===== src/rtl/uart_echo_pkg.sv =====
// Shared encodings for the UART echo buffer: operating modes, transmit FSM
// states and the control characters used for CR->CRLF expansion.
package uart_echo_pkg;

    typedef enum logic [1:0] {
        MODE_HOLD = 2'b00,
        MODE_ECHO = 2'b01,
        MODE_CRLF = 2'b10
    } mode_t;

    typedef enum logic [2:0] {
        ST_IDLE,
        ST_POP,
        ST_SEND,
        ST_HOLD,
        ST_WAIT_DONE
    } state_t;

    localparam logic [7:0] CHAR_CR = 8'h0D;
    localparam logic [7:0] CHAR_LF = 8'h0A;

endpackage


===== src/rtl/uart_echo_buffer_if.sv =====
// Receive/transmit handshake between uart_rx, uart_tx and the echo buffer.
// The echo buffer is the slave; the surrounding UART pair is the master.
interface uart_echo_buffer_if #(
    parameter int DATA_W = 8
);
    logic              recv_valid;
    logic [DATA_W-1:0] recv_data;
    logic              recv_break;
    logic              tx_busy;
    logic              tx_enable;
    logic [DATA_W-1:0] tx_data;

    modport master (
        output recv_valid, recv_data, recv_break, tx_busy,
        input  tx_enable, tx_data
    );

    modport slave (
        input  recv_valid, recv_data, recv_break, tx_busy,
        output tx_enable, tx_data
    );
endinterface


===== src/rtl/uart_sync_fifo.sv =====
// Single-clock FIFO with extended pointers (no wasted entry), flush, and
// acceptance of a push into a full FIFO when a pop happens on the same edge.
module uart_sync_fifo #(
    parameter  int DATA_W = 8,
    parameter  int DEPTH  = 16,
    localparam int ADDR_W = $clog2(DEPTH)
) (
    input  logic              clk,
    input  logic              reset,
    input  logic              push,
    input  logic              pop,
    input  logic              flush,
    input  logic [DATA_W-1:0] push_data,
    output logic [DATA_W-1:0] head_data,
    output logic [ADDR_W:0]   level,
    output logic              full,
    output logic              empty
);
    logic [DATA_W-1:0] mem [DEPTH];
    logic [ADDR_W:0]   wr_ptr;
    logic [ADDR_W:0]   rd_ptr;
    logic              do_push;
    logic              do_pop;

    assign empty     = (wr_ptr == rd_ptr);
    assign full      = (wr_ptr[ADDR_W] != rd_ptr[ADDR_W]) &&
                       (wr_ptr[ADDR_W-1:0] == rd_ptr[ADDR_W-1:0]);
    assign level     = wr_ptr - rd_ptr;
    assign head_data = mem[rd_ptr[ADDR_W-1:0]];

    // A full FIFO still accepts a push when the head leaves on the same edge.
    assign do_pop  = pop && !empty && !flush;
    assign do_push = push && (!full || do_pop) && !flush;

    // NOTE: state updates use non-blocking assignments so every flop samples pre-edge values.
    always_ff @(posedge clk) begin
        if (reset || flush) begin
            wr_ptr <= '0;
            rd_ptr <= '0;
        end else begin
            if (do_push) wr_ptr <= wr_ptr + 1'b1;
            if (do_pop)  rd_ptr <= rd_ptr + 1'b1;
        end
    end

    // NOTE: storage is deliberately not reset; the pointers alone define which entries are valid.
    always_ff @(posedge clk) begin
        if (do_push) mem[wr_ptr[ADDR_W-1:0]] <= push_data;
    end
endmodule


===== src/rtl/uart_echo_buffer.sv =====
// Buffered rx->tx echo engine: FIFO between uart_rx and uart_tx, hold/echo/
// CRLF modes, BREAK flush and saturating overflow/break statistics.
module uart_echo_buffer
    import uart_echo_pkg::*;
#(
    parameter  int DATA_W = 8,
    parameter  int DEPTH  = 16,
    parameter  int CNT_W  = 8,
    localparam int ADDR_W = $clog2(DEPTH)
) (
    input  logic              clk,
    input  logic              reset,
    input  logic [1:0]        mode,
    uart_echo_buffer_if.slave bus,
    output logic [ADDR_W:0]   fifo_level,
    output logic              fifo_full,
    output logic              fifo_empty,
    output logic [CNT_W-1:0]  ovf_count,
    output logic [CNT_W-1:0]  break_count,
    output logic [DATA_W-1:0] last_data,
    output logic              echo_active
);
    localparam logic [DATA_W-1:0] CR_CHAR = CHAR_CR[DATA_W-1:0];
    localparam logic [DATA_W-1:0] LF_CHAR = CHAR_LF[DATA_W-1:0];

    state_t            state;
    logic              lf_pending;
    logic              push_req;
    logic              fifo_pop;
    logic [DATA_W-1:0] fifo_head;

    assign push_req    = bus.recv_valid && !bus.recv_break;
    assign fifo_pop    = (state == ST_POP) && !bus.recv_break;
    assign echo_active = (state != ST_IDLE);

    uart_sync_fifo #(.DATA_W(DATA_W), .DEPTH(DEPTH)) u_fifo (
        .clk       (clk),
        .reset     (reset),
        .push      (push_req),
        .pop       (fifo_pop),
        .flush     (bus.recv_break),
        .push_data (bus.recv_data),
        .head_data (fifo_head),
        .level     (fifo_level),
        .full      (fifo_full),
        .empty     (fifo_empty)
    );

    always_ff @(posedge clk) begin
        if (reset) begin
            state         <= ST_IDLE;
            bus.tx_enable <= 1'b0;
            bus.tx_data   <= '0;
            lf_pending    <= 1'b0;
        end else begin
            case (state)
                // A frame arriving this edge counts as available so POP follows it directly.
                ST_IDLE: if (mode != MODE_HOLD && !bus.tx_busy && (!fifo_empty || push_req))
                    state <= ST_POP;
                ST_POP: begin
                    if (bus.recv_break) begin
                        state <= ST_IDLE;
                    end else begin
                        bus.tx_data   <= fifo_head;
                        lf_pending    <= (mode == MODE_CRLF) && (fifo_head == CR_CHAR);
                        bus.tx_enable <= 1'b1;
                        state         <= ST_SEND;
                    end
                end
                ST_SEND: begin
                    bus.tx_enable <= 1'b0;
                    state         <= ST_HOLD;
                end
                ST_HOLD: state <= ST_WAIT_DONE;
                ST_WAIT_DONE: begin
                    if (!bus.tx_busy) begin
                        if (lf_pending && !bus.recv_break) begin
                            lf_pending    <= 1'b0;
                            bus.tx_data   <= LF_CHAR;
                            bus.tx_enable <= 1'b1;
                            state         <= ST_SEND;
                        end else begin
                            state <= ST_IDLE;
                        end
                    end
                end
                default: state <= ST_IDLE;
            endcase
            // Later non-blocking write wins: a BREAK cancels any pending LF.
            if (bus.recv_break) lf_pending <= 1'b0;
        end
    end

    always_ff @(posedge clk) begin
        if (reset) begin
            last_data   <= '0;
            ovf_count   <= '0;
            break_count <= '0;
        end else begin
            if (bus.recv_valid) last_data <= bus.recv_data;
            if (push_req && fifo_full && !fifo_pop && ovf_count != '1)
                ovf_count <= ovf_count + 1'b1;
            if (bus.recv_break && break_count != '1)
                break_count <= break_count + 1'b1;
        end
    end
endmodule


===== src/flat_wrapper.sv =====
// flat-port wrapper written by rule: the top's interface ports become plain ports
module uart_echo_buffer_flat import uart_echo_pkg::*;
#(
    parameter  int DATA_W = 8,
    parameter  int DEPTH  = 16,
    parameter  int CNT_W  = 8,
    localparam int ADDR_W = $clog2(DEPTH)
)
  (clk, reset, mode, fifo_level, fifo_full, fifo_empty, ovf_count, break_count, last_data, echo_active, bus_recv_valid, bus_recv_data, bus_recv_break, bus_tx_busy, bus_tx_enable, bus_tx_data);
  uart_echo_buffer_if #(.DATA_W(DATA_W)) bus_i ();
  input  logic clk;
  input  logic reset;
  input  logic [1:0] mode;
  output logic [ADDR_W:0] fifo_level;
  output logic fifo_full;
  output logic fifo_empty;
  output logic [CNT_W-1:0] ovf_count;
  output logic [CNT_W-1:0] break_count;
  output logic [DATA_W-1:0] last_data;
  output logic echo_active;
  input wire logic [$bits(bus_i.recv_valid)-1:0] bus_recv_valid;
  input wire logic [$bits(bus_i.recv_data)-1:0] bus_recv_data;
  input wire logic [$bits(bus_i.recv_break)-1:0] bus_recv_break;
  input wire logic [$bits(bus_i.tx_busy)-1:0] bus_tx_busy;
  output wire logic [$bits(bus_i.tx_enable)-1:0] bus_tx_enable;
  output wire logic [$bits(bus_i.tx_data)-1:0] bus_tx_data;
  assign bus_i.recv_valid = bus_recv_valid;
  assign bus_i.recv_data = bus_recv_data;
  assign bus_i.recv_break = bus_recv_break;
  assign bus_i.tx_busy = bus_tx_busy;
  assign bus_tx_enable = bus_i.tx_enable;
  assign bus_tx_data = bus_i.tx_data;
  uart_echo_buffer #(.DATA_W(DATA_W), .DEPTH(DEPTH), .CNT_W(CNT_W)) u_core (.clk(clk), .reset(reset), .mode(mode), .bus(bus_i), .fifo_level(fifo_level), .fifo_full(fifo_full), .fifo_empty(fifo_empty), .ovf_count(ovf_count), .break_count(break_count), .last_data(last_data), .echo_active(echo_active));
endmodule

===== config.mk =====
export PLATFORM = asap7
export DESIGN_NAME = uart_echo_buffer_flat
export DESIGN_NICKNAME = d
export VERILOG_FILES = /design/src/rtl/uart_echo_pkg.sv /design/src/rtl/uart_echo_buffer_if.sv /design/src/rtl/uart_sync_fifo.sv /design/src/rtl/uart_echo_buffer.sv /design/src/flat_wrapper.sv
export SDC_FILE = /design/constraint.sdc
export NUM_CORES = 1
export LEC_CHECK = 0
export ABC_AREA = 0
export BUFFER_PORTS_ARGS = -buffer_cell BUFx3_ASAP7_75t_R
export CAP_MARGIN = 20
export CORE_MARGIN = 1
export CORE_UTILIZATION = 30
export CORNER = WC
export CTS_CLUSTER_DIAMETER = 25
export DETAILED_ROUTE_END_ITERATION = 10
export MAX_ROUTING_LAYER = M5
export PLACE_DENSITY = 0.52
export SKIP_CTS_REPAIR_TIMING = 1
export SLEW_MARGIN = 20
export SYNTH_ARGS = -nofsm -noshare
export SYNTH_HDL_FRONTEND = slang
export SYNTH_SLANG_ARGS = --single-unit

===== constraint.sdc =====
# times in ps, capacitances in fF
create_clock -name clk -period 494 [get_ports clk]
set_input_delay 24.7 -clock clk [delete_from_list [all_inputs] [get_ports clk]]
set_output_delay 24.7 -clock clk [all_outputs]
set_load 5 [all_outputs]

* After elaboration in Yosys (flattened, before gate mapping) *
Memories as Yosys holds them, arrays and structs flattened. A register that Yosys moved wholly into a read port is not among the register bits.
Cells that the tools add are included.

storage, ports and cells
  register bits = 47
  memory bits (writable) = 128
  input port bits = 15
  logic and storage cells = 83
  memories = 1

memories
  name               depth  bits a word  read ports  clocked after memory_dff  wr ports  line                  RTL
  u_core.u_fifo.mem  16     8            1           1                         1         uart_sync_fifo.sv:19  logic [DATA_W-1:0] mem [DEPTH];

operators by class
  $add $sub $neg = 5
  eq/ne operators = 15
  multiplexer cells = 20
  reductions and logical operators = 33

operators with widths
  operator             count
  $mux 8               3
  $add 8x1->8 const B  2
  $ne 8x8->1 const B   2
  $pmux 8 s2           1
  $logic_and 1x1->1    15
  $pmux 3 s5           1
  $add 5x1->5 const B  2
  $eq 8x4->1 const B   1
  $mux 4               2
  $reduce_and 4->1     2
  $mux 1               7
  $eq 3x2->1 const B   2
  $mux 3               2
  $reduce_bool 3->1    2
  $eq 5x5->1           1
  $logic_not 1->1      5
  $sub 5x5->5          1
  $eq 4x4->1           1
  $mux 2               2
  $ne 2x1->1 const B   2
  $ne 2x2->1 const B   2
  $reduce_bool 2->1    2
  $eq 3x1->1 const B   1
  $eq 3x3->1 const B   1
  other kinds (9)      11

* Logic depth before layout (Yosys ltp) *
Gate-level depths: netlist of the first run.

  word-level depth = 9
  depth in mapped cells = 11

* Hierarchy *
Synthesis of the first run repeated with hierarchy kept, for this count alone.

unflattened totals
  cell total of the unflattened synthesis = 1029
  area, all modules = 129.572 um2

modules (own cells, without submodules)
  module            times used  cells an instance  area each (um2)  seq. area each (um2)
  uart_sync_fifo    1           801                102.614          41.407
  uart_echo_buffer  1           228                26.958           10.789

* Worst setup path after synthesis of the first run *
Ideal clock, no wire load.

  kind = reg-to-reg
  start = register u_core.u_fifo.rd_ptr[0]
  end = register u_core.u_fifo.wr_ptr[3]
  arrival = 489.7 ps
  slack = -24.2 ps
  stages on the path, launching flop included = 10
  buffers on the path = 3
  period minus slack after synthesis = 518.2 ps
  cell sequence = DFFHQNx1 XNOR2x1 INVx3 OR5x2 OAI21x1 BUFx6f OR4x2 BUFx12f BUFx12f AND3x4

on the way
  cells in the longest elaborated chain, start to end = 7
  elaborated cells between the ends (all ways) = 10
  classes of those cells = eq/ne (2); reduce/logical (8)

RTL lines
  what                                line                  RTL
  start, declared                     uart_sync_fifo.sv:21  logic [ADDR_W:0] rd_ptr;
  start signal, assigned              uart_sync_fifo.sv:42  if (do_pop) rd_ptr <= rd_ptr + 1'b1;
  $eq 5x5->1                          uart_sync_fifo.sv:25  assign empty = (wr_ptr == rd_ptr);
  $logic_not 1->1                     uart_sync_fifo.sv:32  assign do_pop = pop && !empty && !flush;
  $logic_and 1x1->1 (2 in a row)      uart_sync_fifo.sv:32
  $logic_or 1x1->1 (*)                uart_sync_fifo.sv:33  assign do_push = push && (!full || do_pop) && !flush;
  $logic_and 1x1->1 (*) (2 in a row)  uart_sync_fifo.sv:33
  end signal, assigned                uart_sync_fifo.sv:41  if (do_push) wr_ptr <= wr_ptr + 1'b1;
  end, declared                       uart_sync_fifo.sv:20  logic [ADDR_W:0] wr_ptr;

Mark *: on every way between the ends. The rest lies on a longest branch, timed or not.
A chain may end at the register's enable or synchronous reset.

* Worst setup path after layout of the first run *
  start = register u_core.u_fifo.wr_ptr[0]
  end = output port fifo_level[4]

on the way
  cells in the longest elaborated chain, start to end = 1

RTL lines
  what           line                  RTL
  $sub 5x5->5    uart_sync_fifo.sv:28  assign level = wr_ptr - rd_ptr;
  end, declared  flat_wrapper.sv:14    output logic [ADDR_W:0] fifo_level;

No other way between the ends.

==> results of run 1 <==
-- kinds of logic after synthesis --
logic type / count (synthesis)
simple gates: 319
compound gates: 255
buf+inv: 215
flops: 179
xor+xnor: 16
fa+ha+maj: 3
-- metrics by stage --
| step | setup WS, ps | TNS (ps) |
|---|---|---|
| final | -31.0 | -775 |
| after global routing | -59.8 | -2071 |
| after CTS | -115 | -358 |
| after detailed placement | -6.92 | -8.88 |
| after global placement | -6.66 | -6.66 |
| after floorplan | -21.6 | -604 |
-- how the worst min path moves through the flow --
| stage | startpoint | endpoint |
|---|---|---|
| floorplan | bus_recv_data[0] | u_core.u_fifo.mem[0][0] |
| global placement | reset | u_core.ovf_count[7] |
| detailed placement | reset | u_core.ovf_count[7] |
| CTS | reset | u_core.ovf_count[7] |
| global route | bus_recv_break | u_core.lf_pending |
| finish | bus_recv_data[5] | u_core.u_fifo.mem[10][5] |
-- sequential cells by signal, indices dropped and copies added (netlist names), named ones only --
| name | count |
|---|---|
| u_core.bus.tx_data | 8 |
| u_core.ovf_count | 8 |
| u_core.last_data | 8 |
| u_core.bus.tx_enable | 1 |
| u_core.break_count | 8 |
| u_core.u_fifo.rd_ptr | 5 |
| u_core.lf_pending | 1 |
| u_core.state | 3 |
| u_core.u_fifo.wr_ptr | 5 |
| u_core.u_fifo.mem | 128 |
-- where the power goes --
group / internal (µW) / leakage [µW] / switching [µW] / total, µW
combinational: 35.1 / 1.45 / 32.2 / 68.8
sequential: 355 / 0.544 / 8.22 / 364
clock: 173 / 0.115 / 132 / 305
-- critical path: cells and delay by family (launching register included) --
family	cells	cell delay (ps)
AND/OR/NAND/NOR	1	13
buffers and inverters	3	80
XOR/XNOR	1	52
adder cells (fa/ha/maj)	3	137
flip-flops	1	88
-- layout make-up --
type                            count  area (µm²)
Fill cell                        2018         269
Clock inverter                      6        1.06
Multi-Input combinational cell    593        61.0
Clock buffer                       26        5.10
Sequential cell                   179        52.2
Tap cell                          150        4.37
Inverter                          133        5.92
Timing Repair Buffer              159        15.9
-- per-layer routing --
metal,GRT usage [%],share of wire (%),vias up
M7,-,0,-
M6,-,0,0
M5,1.26,1.2,0
M4,1.77,5.4,33
M3,12.7,48,319
M2,16.5,46,4788
M1,-,-,3436
-- placed cells by master (no fill, tap or decap), types with 12 or more instances in the layout --
master / n
AND2x2: 20
AND3x1: 21
AO21x1: 47
BUFx10: 20
BUFx2: 65
BUFx3: 62
BUFx6f: 22
DFFHQNx1: 177
INVx1: 129
NAND2x1: 163
NOR2x1: 52
OA211x2: 74
OA21x2: 86
OA33x2: 13
OR3x1: 12
OR4x1: 15
==> results by group, run 1 <==
Hold path
  – Worst hold-check path type: in2reg
  – Worst Hold Depth: 5

Place
  – Placed inst area: 133 µm²
  – GPL Wtd Cong: 0.614
  – Post-DP HPWL: 1960 µm
  – Placed insts: 1162
  – IO Port Bufs: 55

STA
  – Part of the cycle the worst path needs: 106%
  – Setup ws final: -31.0 ps
  – Clock skew: 10.4 ps
  – Slew @ Worst Pin: 216 ps
  – Final slew viol count: 0
  – Rel. slew slack: 32.5%
  – Final min period: 525 ps
  – Max frequency: 1.90 GHz
  – Endpoints failing setup: 70
  – RSZ-0062 raised after global routing: true
  – Final hold violations: 0
  – Hold slack: 4.84 ps

Finish
  – Antenna cell count: 0
  – # nets final: 1101
  – Share of cells above drive strength 1: 40.4%
  – Post-Layout Inst Area: 146 µm²
  – Final Util: 35.1%
  – Non-Filler Instances: 1246
  – Synth-to-Final Area Change: 15.5%

Outcome
  – Status: complete, but fails checks
  – Failing checks: negative setup slack

Setup path
  – Critical path type: reg2out
  – Worst EP arrival: 500 ps
  – CP Launch Point: u_core.u_fifo.wr_ptr[0]
  – CP max stage delay: 88 ps
  – CP most frequent cell: FAx1
  – CP Cell Sequence: BUFx6f, INVx4, NOR2x2, FAx1, FAx1, FAx1, XOR2x2, BUFx6f
  – CP required: 469 ps
  – CP endpoint kind: output pin
  – Setup crit end: fifo_level[4]
  – Worst flop-to-flop path endpoint: u_core.u_fifo.mem[12][4]
  – Crit-path slowest cell: DFFHQNx1
  – CP max FO: 2
  – FF-to-FF path depth: 11
  – Source of the worst register-to-register timing path: u_core.u_fifo.wr_ptr[0]
  – Worst reg2reg setup slack: -22 ps
  – Startpoint Class: flop

Power
  – Max rail drop VDD: 2440 µV
  – PnR Total Power: 738 µW
  – LEAKAGE: 2.11 µW
  – PD cells: 5070 nW/µm²

Routing
  – 1st-pass router iterations: 4
  – DR vias: 8576
  – Routed wl M4: 160 µm
  – M2 wire length: 1340 µm
  – Initial drt markers: 166
  – Vias per cell: 6.88
  – Routed len/inst: 2.36 µm
  – Routed Antenna Nets: 0
  – M3 wire len: 1400 µm
  – Drt drc: 0
  – DRT Wirelength: 2940 µm

Clock network
  – CTS tree: done
  – CTS Sinks: 179
  – Worst-Skew Late Latency: 130 ps
  – Clock slew seen by the registers of the worst setup and hold paths: 28 ps
  – TritonCTS buffer count: 17
  – Clock Root Buffer: BUFx4
  – H-Tree Depth: 4
  – Clk buf depth: 2

Job
  – # Max-Cap Violations: 0

GRT
  – First-pass GRT wire length: 4140 µm
  – Residual overflow from global routing: 0
  – Largest net degree at the start of global routing: 49
  – Vias in the first global route: 7284
  – Total GRT Usage: 8.58%

Logic synthesis
  – #FFs+latches synth: 179
  – Most frequent cell after synthesis: DFFHQNx1
  – Area share of fa/ha/maj cells after synthesis: 0.486%
  – Net Count, Synth: 1005
  – Netlist Area Pre-Place: 126 µm²
  – Synth top area cells: DFFHQNx1 (41%), NAND2x1 (12%), OA21x2 (7.0%)
  – Synthesized-area fraction occupied by and/or/nand/nor cells: 22.7%
  – Post-synthesis compound-gate area fraction: 22.4%
  – Dominant synthesized flop cell: DFFHQNx1
  – Share of flip-flops with an asynchronous set or reset: 0%
  – Seq/Total Area, Yosys: 41.4%
  – Cell count after synthesis: 987
  – Synth cell types: 39
  – Most area-hungry cell type in the Yosys netlist: DFFHQNx1
  – Most frequent cells after synthesis: DFFHQNx1 (179), NAND2x1 (170), INVx1 (132)
  – Post-synthesis xor/xnor area fraction: 2.06%
  – Largest family of logic cells by synthesized area: simple AND/OR/NAND/NOR gates
  – Ys Warns: 1
  – Share of the synthesized area in the top cell type: 41.4%
  – Mapped Avg Cell Area: 0.128 µm²

Die
  – Die Area: 506 µm²
  – CORE AREA: 414 µm²
  – Initial Utilization: 30.4%
  – Row cnt: 75
  – IO Count: 56
  – Die X: 22.5 µm
  – Die height: 22.5 µm
Power figures use the tool's default switching activity.
==> inputs of run 2 (changes only) <==
- MAX_ROUTING_LAYER: M5 -> unset
==> results by group, run 2 (same netlist as run 1, synthesis figures left out) <==
Outcome
  – Status: complete, but fails checks
  – Failing checks: negative setup slack

STA
  – Final min period: 533 ps (+7.57 ps)
  – Rel. slew slack: 31.5% (-1.1 points)
  – Final hold violations: 0 (unchanged)
  – Setup ws final: -38.6 ps (-7.57 ps)
  – Final slew viol count: 0 (unchanged)
  – Clock skew: 10.1 ps (-0.316 ps)
  – Slew @ Worst Pin: 219 ps (+3.41 ps)
  – Part of the cycle the worst path needs: 108% (+1.5 points)
  – RSZ-0062 raised after global routing: true
  – Endpoints failing setup: 19 (-73%)
  – Max frequency: 1.88 GHz (-1.4%)

Routing
  – Routed wl M4: 144 µm (-10%)
  – M3 wire len: 1340 µm (-4.4%)
  – DRT Wirelength: 2820 µm (-4.2%)
  – Routed len/inst: 2.26 µm (-4.2%)
  – Initial drt markers: 212 (+28%)
  – 1st-pass router iterations: 4 (unchanged)
  – Routed Antenna Nets: 0 (unchanged)
  – Vias per cell: 6.80 (-1.2%)
  – DR vias: 8476 (-1.2%)
  – M2 wire length: 1300 µm (-3.3%)
  – Drt drc: 0 (unchanged)

Setup path
  – Startpoint Class: flop
  – Worst flop-to-flop path endpoint: u_core.ovf_count[7]
  – Family with the most delay on the worst path: adder cells
  – CP max stage delay: 90 ps (+2 ps)
  – CP Launch Point: u_core.u_fifo.wr_ptr[0]
  – CP most frequent cell: FAx1
  – Source of the worst register-to-register timing path: u_core.u_fifo.wr_ptr[0]
  – FF-to-FF path depth: 9 (-2)
  – Worst EP arrival: 508 ps (+8 ps)
  – CP required: 469 ps (about the same)
  – CP Cell Sequence: BUFx6f, INVx4, NOR2x2, FAx1, FAx1, FAx1, XOR2x2, BUFx6f
  – CP max FO: 2 (unchanged)
  – CP Depth: 8 (unchanged)
  – Critical path type: reg2out
  – CP endpoint kind: output pin
  – Setup crit end: fifo_level[4]
  – Worst reg2reg setup slack: -30 ps (-8 ps)
  – Crit-path slowest cell: DFFHQNx1
  – Worst path bufs/invs: 3 (unchanged)

Job
  – # Max-Cap Violations: 0 (unchanged)

Clock network
  – Clk buf depth: 2 (unchanged)
  – Worst-Skew Late Latency: 130 ps (about the same)
  – Clock Root Buffer: BUFx4
  – CTS Sinks: 179 (unchanged)
  – CTS tree: done
  – H-Tree Depth: 4 (unchanged)
  – TritonCTS buffer count: 17 (unchanged)
  – Clock slew seen by the registers of the worst setup and hold paths: 28 ps (about the same)

Die
  – Row cnt: 75 (unchanged)
  – IO Count: 56 (unchanged)
  – CORE AREA: 414 µm² (unchanged)
  – Die height: 22.5 µm (unchanged)
  – Die Area: 506 µm² (unchanged)
  – Initial Utilization: 30.4% (unchanged)
  – Die X: 22.5 µm (unchanged)

Place
  – GPL Wtd Cong: 0.548 (-11%)
  – IO Port Bufs: 55 (unchanged)
  – Placed inst area: 133 µm² (+0.22%)
  – Post-DP HPWL: 1970 µm (+0.62%)
  – Placed insts: 1163 (+0.086%)

Power
  – PD cells: 5120 nW/µm² (+1.0%)
  – PnR Total Power: 739 µW (+0.18%)
  – Max rail drop VDD: 2160 µV (-11%)
  – LEAKAGE: 2.07 µW (-2.1%)

Hold path
  – Worst hold-check path type: in2reg

Finish
  – Max reg flops: 128 (unchanged)
  – Post-Layout Inst Area: 144 µm² (-0.83%)
  – Share of cells above drive strength 1: 40.2% (-0.18 points)
  – Commonest cells after routing, fill and taps aside: DFFHQNx1 (177), NAND2x1 (163), INVx1 (129)
  – Antenna cell count: 0 (unchanged)
  – Non-Filler Instances: 1246 (unchanged)
  – Commonest non-fill, non-tap cell in the layout: DFFHQNx1
  – # nets final: 1101 (unchanged)
  – Synth-to-Final Area Change: 14.5%

GRT
  – Total GRT Usage: 6.55% (-2.0 points)
  – Residual overflow from global routing: 0 (unchanged)
  – First-pass GRT wire length: 4120 µm (-0.27%)
  – Largest net degree at the start of global routing: 49 (unchanged)
  – Vias in the first global route: 7380 (+1.3%)
-- run 2: cell types whose count changed in the layout (fill, tap and decap cells not counted), moves of 2 or more --
cell / change
BUFx2: +4
BUFx10: -2
INVx6: +2
BUFx4f: -2
BUFx6f: +3
BUFx12f: -4
-- run 2: how the worst min path moves through the flow --
stage | start | to | slack, ps | cells after the start
after floorplan | bus_recv_data[0] | u_core.u_fifo.mem[0][0] | 37 | 1
after global placement | reset | u_core.ovf_count[7] | 71 | 2
after detailed placement | reset | u_core.ovf_count[7] | 71 | 2
after CTS | reset | u_core.ovf_count[7] | -68 | 2
after global routing | bus_recv_data[5] | u_core.u_fifo.mem[10][5] | 3 | 5
final | bus_recv_data[5] | u_core.u_fifo.mem[10][5] | 7 | 5
-- run 2: routing by layer --
layer,GRT usage [%],up-vias,part of all wire [%]
M4,1.75,33,5.1
M6,0,0,0
M1,-,3437,-
M3,12.7,270,47
M5,1.16,2,1.2
M2,16.2,4734,46
M7,0,-,0
-- run 2: power breakdown --
part / total, µW / internal, µW / switching (µW)
logic: 68.6 / 35.1 / 32.1
clock network: 307 / 171 / 136
registers: 364 / 355 / 8.19
-- run 2: stage by stage --
| step | hold slack, ps | util [%] | TNS [ps] | setup slack [ps] |
|---|---|---|---|---|
| floorplan | 37.4 | - | -604 | -21.6 |
| global placement | 70.8 | 32.1 | -8.10 | -6.31 |
| detailed placement | 71.3 | 32.1 | -53.9 | -8.79 |
| CTS | -67.9 | 33.6 | -544 | -125 |
| global route | 2.64 | 34.8 | -1173 | -69.7 |
| finish | 7.49 | 34.8 | -315 | -38.6 |
-- run 2: layout make-up --
| type | instances | area (µm²) |
|---|---|---|
| clock inverters | 9 | 1.37 |
| repair buffers | 159 | 14.8 |
| inverters | 133 | 5.92 |
| multi-input cells | 593 | 60.8 |
| flip-flops and latches | 179 | 52.2 |
| fillers | 1935 | 270 |
| well taps | 150 | 4.37 |
| clock buffers | 23 | 4.84 |
-- run 2: worst reg2reg max path, delay by kind of cell (launching register included) --
kind	cells	stage delay, ps
and+or+nand+nor	4	257
buffers and inverters	3	93
DFF	1	89
xor gates and xnor gates	1	38
AOI/OAI and AO/OA	1	20
==> inputs of run 3 (changes only) <==
- PLACE_DENSITY: 0.52 -> 0.5
- clock period: 494 -> 610 ps (I/O delays scaled with it)
==> results by group, run 3 (same netlist as run 1, synthesis figures left out) <==
Place
  – Placed insts: 1130 (-2.8%)
  – Post-DP HPWL: 1910 µm (-3.0%)
  – IO Port Bufs: 55 (unchanged)
  – Dpl ws: 18.9 ps (+27.7 ps)
  – GPL Wtd Cong: 0.557 (+1.6%)

STA
  – Part of the cycle the worst path needs: 95.2%
  – Setup ws final: 29.3 ps (+67.8 ps)
  – Endpoints failing setup: 0 (-19)
  – Slew @ Worst Pin: 246 ps (+26.9 ps)
  – Final slew viol count: 0 (unchanged)
  – Max frequency: 1.72 GHz
  – Rel. slew slack: 23.1% (-8.4 points)
  – Final min period: 581 ps
  – Clock skew: 10.4 ps (+0.299 ps)
  – Hold slack: 7.39 ps (-0.0961 ps)
  – Fin Setup TNS: 0 ps (+315 ps)
  – Final hold violations: 0 (unchanged)

Die
  – Die X: 22.5 µm (unchanged)
  – Initial Utilization: 30.4% (unchanged)
  – CORE AREA: 414 µm² (unchanged)
  – Die Area: 506 µm² (unchanged)
  – Row cnt: 75 (unchanged)
  – IO Count: 56 (unchanged)
  – Die height: 22.5 µm (unchanged)

Clock network
  – Clk buf depth: 2 (unchanged)
  – TritonCTS buffer count: 17 (unchanged)
  – CTS tree: done
  – Worst-Skew Late Latency: 129 ps (about the same)
  – CTS Sinks: 179 (unchanged)
  – Clock slew seen by the registers of the worst setup and hold paths: 26 ps (-2 ps)
  – Clock Root Buffer: BUFx4
  – H-Tree Depth: 4 (unchanged)

Finish
  – # nets final: 1053 (-4.4%)
  – Max reg flops: 128 (unchanged)
  – Antenna cell count: 0 (unchanged)
  – Share of cells above drive strength 1: 36.1% (-4.1 points)
  – Commonest cells after routing, fill and taps aside: DFFHQNx1 (177), NAND2x1 (170), INVx1 (131)
  – Synth-to-Final Area Change: 9.36%
  – Commonest non-fill, non-tap cell in the layout: DFFHQNx1
  – Non-Filler Instances: 1197 (-3.9%)
  – Fillers: 1900 (-1.8%)

Setup path
  – CP max FO: 9 (+7)
  – Startpoint Class: flop
  – Critical path type: reg2out
  – Worst EP arrival: 550 ps (+42 ps)
  – Worst reg2reg setup slack: 45 ps (+74 ps)
  – CP endpoint kind: output pin
  – CP required: 580 ps (+110 ps)

GRT
  – Total GRT Usage: 6.59% (+0.048 points)
  – First-pass GRT wire length: 4140 µm (+0.44%)
  – Layer with the highest usage: M2
  – M3 Resource Use GR: 12.3% (-0.42 points)
  – Largest net degree at the start of global routing: 49 (unchanged)
  – Vias in the first global route: 7178 (-2.7%)
  – Residual overflow from global routing: 0 (unchanged)
  – GRT M2 Usage: 16.9% (+0.70 points)
  – M4 usage: 1.87% (+0.12 points)

Outcome
  – Status: complete, no violations

Routing
  – Drt drc: 0 (unchanged)
  – 1st-pass router iterations: 6 (+2)
  – DRT Wirelength: 2830 µm (+0.36%)
  – Routed Antenna Nets: 0 (unchanged)
  – Initial drt markers: 200 (-5.7%)
  – Routed len/inst: 2.36 µm (+4.5%)
  – DR vias: 8463 (-0.15%)
  – Vias per cell: 7.07 (+3.9%)

Job
  – # Max-Cap Violations: 0 (unchanged)

Power
  – PD cells: 4230 nW/µm² (-17%)
  – LEAKAGE: 1.89 µW (-8.4%)
  – PnR Total Power: 583 µW (-21%)
  – Max rail drop VDD: 1480 µV (-32%)

Hold path
  – Worst hold-check path type: in2reg
==> run 3: layer usage <==
| metal | routed length, µm | share of wire [%] |
|---|---|---|
| M7 | 0 | 0 |
| M6 | 0 | 0 |
| M5 | 28 | 0.99 |
| M4 | 171 | 6.1 |
| M3 | 1280 | 45 |
| M2 | 1350 | 48 |
==> run 3: path summary, 6_finish.rpt <==
kind                           start                 endpoint  cells past startpoint
max          u_core.u_fifo.wr_ptr[0]            fifo_level[4]                      8
max reg2reg  u_core.u_fifo.rd_ptr[0]  u_core.u_fifo.mem[4][7]                      7
min                   bus_recv_valid      u_core.last_data[4]                      3
min reg2reg      u_core.ovf_count[7]      u_core.ovf_count[7]                      1
==> run 3: worst max-delay path: stages (launching register included) <==
cell and delay [ps]:
DFFHQNx1 87, BUFx6f 44, INVx6 18, NOR2x2 18
FAx1 56, FAx1 61, FAx1 52, XOR2x2 51
BUFx4f 34
==> run 3: metrics by stage <==
| step | area (µm²) | util (%) |
|---|---|---|
| floorplan | 126 | - |
| global route | 138 | 33.3 |
| finish | 138 | 33.3 |
| detailed placement | 129 | 31.2 |
| CTS | 135 | 32.5 |
| global placement | 129 | 31.1 |
==> run 3: power breakdown <==
part	switching, µW	internal [µW]
logic	25.7	27.2
registers	6.38	288
clock network	105	129
total	137	444
==> run 3: cell type report <==
cell class / instances / area (µm²) / share of cell area, %
repair buffers: 111 / 9.59 / 6.96
inverters: 133 / 5.92 / 4.29
clock buffers: 24 / 4.68 / 3.40
flip-flops and latches: 179 / 52.2 / 37.9
multi-input cells: 593 / 60.1 / 43.6
clock inverters: 7 / 0.904 / 0.656
well taps: 150 / 4.37 / 3.17
